===== src/rtl/decode_issue.sv =====
// Decode/issue stage: 16x32 register file, busy scoreboard and one-deep issue register toward the ALU.
// Optional macro DECODE_BYPASS_EN forwards same-cycle writeback data to a busy source operand.
module decode_issue (
    input  logic        clk,
    input  logic        rst_n,
    input  logic [18:0] in_instr,
    input  logic        in_valid,
    output logic        in_ready,
    output logic [31:0] out_in1,
    output logic [31:0] out_in2,
    output logic [4:0]  out_alu_ctrl,
    output logic [3:0]  out_rd,
    output logic        out_valid,
    input  logic        out_ready,
    input  logic        wb_en,
    input  logic [3:0]  wb_addr,
    input  logic [31:0] wb_data,
    output logic        illegal,
    output logic [7:0]  err_cnt
);

    localparam int unsigned DATA_W = 32;
    localparam int unsigned NREG   = 16;
    localparam int unsigned ADDR_W = 4;
    localparam int unsigned OPC_W  = 5;
    localparam int unsigned IMM_W  = 10;
    localparam int unsigned CNT_W  = 8;

    localparam logic [OPC_W-1:0] OP_ADD   = OPC_W'(0);
    localparam logic [OPC_W-1:0] OP_SUB   = OPC_W'(1);
    localparam logic [OPC_W-1:0] OP_MUL   = OPC_W'(2);
    localparam logic [OPC_W-1:0] OP_DIV   = OPC_W'(3);
    localparam logic [OPC_W-1:0] OP_INC   = OPC_W'(4);
    localparam logic [OPC_W-1:0] OP_DEC   = OPC_W'(5);
    localparam logic [OPC_W-1:0] OP_AND   = OPC_W'(6);
    localparam logic [OPC_W-1:0] OP_OR    = OPC_W'(7);
    localparam logic [OPC_W-1:0] OP_XOR   = OPC_W'(8);
    localparam logic [OPC_W-1:0] OP_NOT   = OPC_W'(9);
    localparam logic [OPC_W-1:0] OP_ENCRY = OPC_W'(10);
    localparam logic [OPC_W-1:0] OP_DECRY = OPC_W'(11);
    localparam logic [OPC_W-1:0] OP_IMMED = OPC_W'(12);
    localparam logic [CNT_W-1:0] CNT_MAX  = {CNT_W{1'b1}};

    logic [DATA_W-1:0] rf_q [NREG];
    logic [DATA_W-1:0] rf_d [NREG];
    logic [NREG-1:0]   busy_q, busy_d;
    logic              out_valid_q, out_valid_d;
    logic [DATA_W-1:0] out_in1_q, out_in1_d;
    logic [DATA_W-1:0] out_in2_q, out_in2_d;
    logic [OPC_W-1:0]  out_alu_ctrl_q, out_alu_ctrl_d;
    logic [ADDR_W-1:0] out_rd_q, out_rd_d;
    logic              illegal_q, illegal_d;
    logic [CNT_W-1:0]  err_cnt_q, err_cnt_d;

    logic [OPC_W-1:0]  opcode;
    logic [ADDR_W-1:0] rd, rs1, rs2;
    logic [IMM_W-1:0]  imm;
    logic              is_legal, use_rs1, use_rs2, is_immed;
    logic              fwd1, fwd2, hazard;
    logic [DATA_W-1:0] src1_val, src2_val, op1, op2;
    logic              accept, issue, ill_accept;

    // Field extraction and operand-usage decode
    always_comb begin
        opcode   = in_instr[18:14];
        rd       = in_instr[13:10];
        rs1      = in_instr[9:6];
        rs2      = in_instr[5:2];
        imm      = in_instr[9:0];
        is_legal = 1'b1;
        use_rs1  = 1'b0;
        use_rs2  = 1'b0;
        is_immed = 1'b0;
        case (opcode)
            OP_ADD, OP_SUB, OP_MUL, OP_DIV, OP_AND, OP_OR, OP_XOR: begin
                use_rs1 = 1'b1;
                use_rs2 = 1'b1;
            end
            OP_INC, OP_DEC, OP_NOT, OP_ENCRY, OP_DECRY: use_rs1 = 1'b1;
            OP_IMMED: is_immed = 1'b1;
            default:  is_legal = 1'b0;
        endcase
    end

    // Writeback forwarding only rescues a busy source; rd conflicts always stall
`ifdef DECODE_BYPASS_EN
    assign fwd1 = wb_en && (wb_addr == rs1) && busy_q[rs1];
    assign fwd2 = wb_en && (wb_addr == rs2) && busy_q[rs2];
`else
    assign fwd1 = 1'b0;
    assign fwd2 = 1'b0;
`endif

    assign src1_val = fwd1 ? wb_data : rf_q[rs1];
    assign src2_val = fwd2 ? wb_data : rf_q[rs2];

    // Hazard, handshake and operand selection
    always_comb begin
        hazard = 1'b0;
        if (use_rs1 && busy_q[rs1] && !fwd1) hazard = 1'b1;
        if (use_rs2 && busy_q[rs2] && !fwd2) hazard = 1'b1;
        if (busy_q[rd])                      hazard = 1'b1;

        in_ready = 1'b0;
        if (rst_n) begin
            if (is_legal) in_ready = (!out_valid_q || out_ready) && !hazard;
            else          in_ready = 1'b1;
        end

        accept     = in_valid && in_ready;
        issue      = accept && is_legal;
        ill_accept = accept && !is_legal;

        op1 = '0;
        op2 = '0;
        if (is_immed) begin
            op2 = DATA_W'(imm);
        end else begin
            if (use_rs1) op1 = src1_val;
            if (use_rs2) op2 = src2_val;
        end
    end

    // Next-state for issue register, scoreboard, register file and error counter
    always_comb begin
        out_valid_d    = out_valid_q;
        out_in1_d      = out_in1_q;
        out_in2_d      = out_in2_q;
        out_alu_ctrl_d = out_alu_ctrl_q;
        out_rd_d       = out_rd_q;
        busy_d         = busy_q;
        rf_d           = rf_q;
        illegal_d      = ill_accept;
        err_cnt_d      = err_cnt_q;

        if (issue) begin
            out_valid_d    = 1'b1;
            out_in1_d      = op1;
            out_in2_d      = op2;
            out_alu_ctrl_d = opcode;
            out_rd_d       = rd;
        end else if (out_valid_q && out_ready) begin
            out_valid_d = 1'b0;
        end

        if (wb_en) begin
            rf_d[wb_addr]   = wb_data;
            busy_d[wb_addr] = 1'b0;
        end
        // Issue after writeback so a same-cycle set on the same register wins
        if (issue) busy_d[rd] = 1'b1;

        if (ill_accept && (err_cnt_q != CNT_MAX)) err_cnt_d = err_cnt_q + CNT_W'(1);
    end

    always_ff @(posedge clk or negedge rst_n) begin
        if (!rst_n) begin
            out_valid_q    <= 1'b0;
            out_in1_q      <= '0;
            out_in2_q      <= '0;
            out_alu_ctrl_q <= '0;
            out_rd_q       <= '0;
            busy_q         <= '0;
            illegal_q      <= 1'b0;
            err_cnt_q      <= '0;
            for (int i = 0; i < NREG; i++) rf_q[i] <= '0;
        end else begin
            out_valid_q    <= out_valid_d;
            out_in1_q      <= out_in1_d;
            out_in2_q      <= out_in2_d;
            out_alu_ctrl_q <= out_alu_ctrl_d;
            out_rd_q       <= out_rd_d;
            busy_q         <= busy_d;
            illegal_q      <= illegal_d;
            err_cnt_q      <= err_cnt_d;
            rf_q           <= rf_d;
        end
    end

    assign out_valid    = out_valid_q;
    assign out_in1      = out_in1_q;
    assign out_in2      = out_in2_q;
    assign out_alu_ctrl = out_alu_ctrl_q;
    assign out_rd       = out_rd_q;
    assign illegal      = illegal_q;
    assign err_cnt      = err_cnt_q;

endmodule


===== config.mk =====
export PLATFORM = asap7
export DESIGN_NAME = decode_issue
export DESIGN_NICKNAME = d
export VERILOG_FILES = /design/src/rtl/decode_issue.sv
export SDC_FILE = /design/constraint.sdc
export NUM_CORES = 1
export LEC_CHECK = 0
export BUFFER_PORTS_ARGS = -buffer_cell BUFx2_ASAP7_75t_R
export CAP_MARGIN = 0
export CORE_MARGIN = 1
export CORE_UTILIZATION = 30
export CORNER = TC
export DETAILED_ROUTE_END_ITERATION = 16
export GPL_TIMING_DRIVEN = 1
export SLEW_MARGIN = 25
export SYNTH_ARGS = -nofsm -noshare
export SYNTH_HDL_FRONTEND = slang
export SYNTH_SLANG_ARGS = --single-unit
export TNS_END_PERCENT = 5

===== constraint.sdc =====
# times in ps, capacitances in fF
create_clock -name clk -period 1225 [get_ports clk]
set_clock_uncertainty 20 [all_clocks]
set_input_delay 245 -clock clk [delete_from_list [all_inputs] [get_ports clk]]
set_output_delay 245 -clock clk [all_outputs]
set_load 1 [all_outputs]

==> results of run 1 <==
## registers in the layout, indices dropped and copies added (netlist names)
register and cells:
rf_q 512, out_in1 32, out_in2 32, busy_q 16, err_cnt 8, out_alu_ctrl 5
out_rd 4, illegal 1, out_valid 1
## cell families (layout without fill, tap and decap cells)
kind of cell	count (synthesis)	after routing	synth area share, %
AOI/OAI and AO/OA	1399	1399	25.9
and+or+nand+nor	1394	1394	22.5
buffers and inverters	793	674	8.83
DFF	611	611	42.6
xor gates and xnor gates	5	5	0.148
other	1	611	0.00805
## worst max-delay path, cell delays in order
cell	delay, ps
BUFx4	57
INVx3	100
AND2x2	55
AO21x1	23
OA211x2	31
OR5x1	57
NOR3x1	20
OA21x2	23
BUFx2	19
## final cells by class
type | count | area, um2
Timing Repair Buffer | 222 | 23.7
Fill cell | 8331 | 1210
Sequential cell | 611 | 232
Multi-Input combinational cell | 2798 | 264
Inverter | 389 | 17.1
Tie cell | 611 | 26.7
Clock inverter | 8 | 1.04
Clock buffer | 55 | 13.9
Tap cell | 393 | 11.5
## metrics by stage
step | worst slack, ps | cells | cell area, um2 | util [%]
6_report | 292 | 5087 | 590 | 32.7
4_1_cts | 303 | 5070 | 583 | 32.4
2_1_floorplan | 445 | 4813 | 570 | -
3_3_place_gp | 304 | 5007 | 568 | 31.6
5_1_grt | 294 | 5087 | 590 | 32.7
3_5_place_dp | 303 | 5007 | 568 | 31.6
## path summary, 6_finish.rpt
path                             startpoint              end  slack, ps  cells past startpoint
worst max-delay path            in_instr[7]         in_ready        292                      9
min in group asynchronous             rst_n  out_alu_ctrl[0]        122                      1
worst max register to register   busy_q[15]      out_in2[22]        705                      9
max in group asynchronous             rst_n        rf_q[240]        654                      6
worst min register to register   err_cnt[7]       err_cnt[7]         39                      1
worst min-delay path             err_cnt[7]       err_cnt[7]         39                      1
## synthesized netlist by cell type
library cell    n  area, um2
AO21x1        708       61.9
DFFASRHQNx1   611        232
OA211x2       528       61.6
NAND2x1       445       38.9
INVx1         388       17.0
NOR2x1        360       31.5
BUFx2         355       25.9
OR3x1         244       21.3
AND3x1        211       18.5
OA21x2        135       13.8
AND2x2        118       10.3
BUFx3          33       2.89
AO32x1         16       1.87
BUFx6f         12       1.75
AO221x1         8       1.17
OR2x2           5      0.437
XNOR2x2         5      0.802
BUFx4f          4      0.467
OR4x1           4      0.408
AND4x1          3      0.306
AO33x2          2      0.292
AND5x1          1      0.117
AOI221x1        1      0.204
INVx2           1     0.0583
NOR2x2          1      0.146
NOR3x1          1      0.160
OAI21x1         1      0.117
OR5x1           1      0.117
TIEHIx1         1     0.0437
## power by group through the flow
| stage | Combinational (mW) | Clock (mW) | Sequential (mW) |
|---|---|---|---|
| global route | 0.610 | 0.478 | 0.799 |
| finish | 0.581 | 0.458 | 0.791 |
| CTS | 0.574 | 0.460 | 0.792 |
| floorplan | 0.478 | 0 | 0.793 |
| global placement | 0.567 | 0 | 0.803 |
| detailed placement | 0.571 | 0 | 0.803 |
## routing by layer
layer | wire (um) | GRT usage (%) | vias up
M1 | - | - | 14618
M2 | 5800 | 22.2 | 24327
M3 | 7890 | 19.2 | 3015
M4 | 1850 | 1.95 | 226
M5 | 412 | 1.61 | 4
M6 | 0 | 0 | 0
M7 | 0 | 0 | -
## cell usage in the layout (no fill, tap or decap), types with 5 or more instances in the layout
cell type	netlist	routed
OR3x1	244	244
XNOR2x2	5	5
OA211x2	528	528
BUFx8	0	14
AO21x1	708	708
BUFx16f	0	38
AO221x1	8	8
TIEHIx1	1	611
DFFASRHQNx1	611	611
BUFx2	355	145
AO32x1	16	16
OR2x2	5	5
OA21x2	135	135
BUFx24	0	9
INVx1	388	382
NOR2x1	360	360
INVx2	1	6
AND3x1	211	211
BUFx3	33	44
NAND2x1	445	445
BUFx10	0	10
AND2x2	118	118
BUFx6f	12	15
==> impl_metrics.tcl, run 1 <==
set metrics [dict create \
    dr.pass1.iters 4 \
    slew_headroom_pct 17.1 \
    seq_area_frac_synth_pct 42.6 \
    synth_cells 4203 \
    cp_data_arrival_time_ps 668 \
    clk_path_buf_depth 3 \
    internal-power_mw 1.23 \
    grt_use_total_pct 9.23 \
    seqPwrFrac_pct 43.2 \
    tightest_slew_ps 265 \
    cts_tree "built" \
    die_h_um 44.6 \
    root_buffer "BUFx8" \
    grt_max_degree 138 \
    cts.sinks 611 \
    totalNegativeSetupSlack_ps 0 \
    drive_gt1_share_pct 23.1 \
    grt-ovfl-total 0 \
    num-nets-final 4729 \
    io_buffers 143 \
    via_per_inst 8.29 \
    whs_ps 39.2 \
    power.share.clock_pct 25.0 \
    maxCapViolations 0 \
    wl_per_cell_um 3.14 \
    drc 0 \
    drv_slew 0 \
    post_cts.repair.setup_buffers 0 \
    hold_path.class "reg -> reg" \
    rsz0062_at_grt "no" \
    clk_latency_ps 102 \
    synth.cell_area_um2 544 \
    cp.required_ps 960 \
    fmax_ghz 1.07 \
    postCtsHoldBufs 0 \
    cp-end-kind "primary output" \
    p_comb_share_pct 31.7 \
    vias 42190 \
    fin_crit_sh_pct 76.1 \
    p_switching_mw 0.603 \
    antenna_cells 0 \
    ys_types 29 \
    critPathLaunchType "input port" \
    power_mw 1.83 \
    path_clk_slew_ps 16 \
    wl_mm 16.0 \
    drt-initial-drc-count 1091 \
    finalCriticalPeriod_ps 933 \
    gp_congestion 0.563 \
    cts_made_buffers 36 \
    peakVddDrop_mv 1.68 \
    initial_utilization_pct 30.2 \
    htreeDepth 2 \
    grt_pass1_vias 35021 \
    swShare_pct 33.0 \
    dieArea_um2 1990 \
    row_count 157 \
    ioPinCount 144 \
    finalSetupViolCount 0 \
    cp_max_fo 56 \
    worstSetupPathType "in -> out" \
    ys_warn_count 1 \
    area.growth.synth_to_final_pct 8.43 \
    grt_pass1_wl_mm 22.8 \
    leakage_nw 393 \
    dp_hpwl_mm 8.95 \
    die_w_um 44.6 \
    pwr_density_cell_nw_per_um2 3100 \
    post_cts_resize_count 0 \
    coreArea_um2 1800 \
    antenna_left 0 \
    hold_viol 0 \
    avgSynthCellArea_um2 0.129 \
    synth_seq_cells 611 \
    status "complete, no violations" \
]
(Power assumes the default switching activity.)
==> inputs of run 2 (changes only) <==
--- a/config.mk
+++ b/config.mk
@@ -5,6 +5,7 @@
 export SDC_FILE = /design/constraint.sdc
 export NUM_CORES = 1
 export LEC_CHECK = 0
+export ABC_AREA = 1
 export BUFFER_PORTS_ARGS = -buffer_cell BUFx2_ASAP7_75t_R
 export CAP_MARGIN = 0
 export CORE_MARGIN = 1
==> constraint.sdc (replaced) <==
# times in ps, capacitances in fF
create_clock -name clk -period 830 [get_ports clk]
set_clock_uncertainty 20 [all_clocks]
set_input_delay 166 -clock clk [delete_from_list [all_inputs] [get_ports clk]]
set_output_delay 166 -clock clk [all_outputs]
set_load 1 [all_outputs]
==> impl_metrics.tcl, run 2 <==
set metrics [dict create \
    hp-start "err_cnt[7]" \
    peakVddDrop_mv 2.60 \
    cts.sinks 611 \
    synth.cell_area_um2 540 \
    grt-ovfl-total 0 \
    grt_max_degree 176 \
    area.growth.synth_to_final_pct 8.01 \
    hold_path.class "reg -> reg" \
    cp_slowest_cell "INVx4" \
    worstPathCellList "BUFx4 > INVx4 > AOI21x1 > AOI21x1 > AOI21x1 > NAND2x1 > AOI21x1 > NOR2x1 > NAND2x1 > AOI21x1 > BUFx2" \
    seq_area_frac_synth_pct 42.9 \
    layout_common_cells "AO21x1, DFFASRHQNx1, TIEHIx1" \
    path_clk_slew_ps 15 \
    post_cts.repair.setup_buffers 0 \
    ys_types 27 \
    path_common_cell "AOI21x1" \
    cts_tree "built" \
    clk_latency_ps 102 \
    drc 0 \
    htreeDepth 2 \
    wl_mm 15.7 \
    clk_path_buf_depth 3 \
    initial_utilization_pct 30.2 \
    avgSynthCellArea_um2 0.132 \
    async_flop_share_pct 100 \
    largest_reg_flops 512 \
    leakage_nw 357 \
    synth_cells 4086 \
    drt-initial-drc-count 1131 \
    worstSetupPathType "in -> out" \
    num-nets-final 4595 \
    pwr_density_cell_nw_per_um2 4720 \
    grt_use_total_pct 9.30 \
    m2Wirelength_mm 5.70 \
    grt_pass1_vias 35526 \
    gp_congestion 0.554 \
    slowest_delay_ps 102 \
    drv_slew 0 \
    m3_length_mm 7.53 \
    regMostFlops "rf_q" \
    antenna_cells 0 \
    drive_gt1_share_pct 6.98 \
    row_count 156 \
    critPathLaunchType "input port" \
    final_common_cell "AO21x1" \
    via_per_inst 8.32 \
    postCtsHoldBufs 0 \
    dr.pass1.iters 4 \
    ys_warn_count 1 \
    synth_most_common_cell "AO21x1" \
    fmax_ghz 1.34 \
    dieArea_um2 1970 \
    highest_layer "M6" \
    vias 41180 \
    stdcell_count 4949 \
    io_buffers 143 \
    die_w_um 44.4 \
    reg2reg_slack_ps 408 \
    hold-path-cell-count 1 \
    synth_seq_cells 611 \
    hold_viol 0 \
    grt_pass1_wl_mm 22.7 \
    slew_headroom_pct 14.5 \
    cp-end-kind "primary output" \
    coreArea_um2 1790 \
    fin_crit_sh_pct 90.0 \
    finalCriticalPeriod_ps 747 \
    holdPathEnd "err_cnt[6]" \
    ioPinCount 144 \
    route.m4.wl_mm 2.14 \
    maxCapViolations 0 \
    cts_made_buffers 35 \
    die_h_um 44.4 \
    antenna_left 0 \
    synth_area_leader_cell "DFFASRHQNx1" \
    cp_data_arrival_time_ps 561 \
    synth_top_area_share_pct 42.9 \
    ys.flop_type "DFFASRHQNx1" \
    cp_max_fo 56 \
    post_cts_resize_count 0 \
    synth_common_cells "AO21x1, DFFASRHQNx1, NOR2x1" \
    r2r-end "out_in1[5]" \
    finalSetupViolCount 0 \
    totalNegativeSetupSlack_ps 0 \
    dp_hpwl_mm 8.61 \
    root_buffer "BUFx8" \
    cp.required_ps 644 \
    rsz0062_at_grt "no" \
    synth.area.top_cells "DFFASRHQNx1, AO21x1, NOR2x1, BUFx2, AOI21x1" \
    ff2ff_path_depth 12 \
    placed_cells 4885 \
    status "complete, no violations" \
    tightest_slew_ps 274 \
    wl_per_cell_um 3.18 \
    power_mw 2.75 \
    r2r-start "busy_q[6]" \
]
==> run 2: cell types whose count changed after synthesis, sizes merged, moves of 16 or more <==
cell / previous run / this run
OAI21: 1 / 122
OA21: 135 / 3
AND3: 211 / 28
AO32: 16 / 0
NOR2: 361 / 549
AO21: 708 / 1849
OR3: 244 / 37
NAND3: 0 / 75
NAND2: 445 / 116
AOI21: 0 / 132
INV: 389 / 116
OA211: 528 / 0
AND2: 118 / 7
==> run 2: worst max path at each step <==
stage / start / endpoint / slack, ps / cells past startpoint
after floorplan: in_instr[17] / in_ready / 303 / 10
after global placement: in_instr[3] / in_ready / 108 / 11
after detailed placement: in_instr[3] / in_ready / 112 / 11
after CTS: in_instr[3] / in_ready / 109 / 11
after global routing: in_instr[3] / in_ready / 80 / 11
final: in_instr[3] / in_ready / 83 / 11
==> run 2: power breakdown <==
| part | leakage (nW) | switching (mW) | internal (mW) | total (mW) |
|---|---|---|---|---|
| logic | 229 | 0.415 | 0.433 | 0.849 |
| clock network | 21.9 | 0.322 | 0.345 | 0.667 |
| registers | 106 | 0.197 | 1.04 | 1.24 |
==> run 2: cell families after synthesis <==
logic type,synth area share (%)
AOI/OAI and AO/OA,35.7
xor gates and xnor gates,0.149
buffers and inverters,6.71
DFF,42.9
other,0.00810
and+or+nand+nor,14.6
==> run 2: metrics by stage <==
step,cell area (um2),utilization [%],hold slack [ps],worst slack (ps)
after floorplan,567,-,36.0,303
after global placement,566,31.7,37.4,108
after detailed placement,567,31.7,37.9,112
after CTS,581,32.6,37.3,109
after global routing,583,32.7,39.2,80.1
final,583,32.7,36.6,83.4
==> run 2: worst max-delay path: cells and delay by family <==
family,cells,cell delay [ps]
AND/OR/NAND/NOR,3,52
buffers and inverters,3,185
AO/OA/AOI/OAI,5,103
==> run 2: final cells by class <==
type | instances | area, um2
clock buffer | 52 | 13.5
clock inverter | 8 | 1.22
fill | 8192 | 1200
inverter | 116 | 5.41
multi-input combinational | 2948 | 272
sequential | 611 | 232
tap | 391 | 11.4
tie | 611 | 26.7
timing repair buffer | 212 | 21.3
==> run 2: routing by layer <==
metal  vias up  GRT usage, %
M1       14299             -
M2       23622          22.1
M3        3029          18.9
M4         228          2.98
M5           2          1.38
M6           0             0
M7           -             0
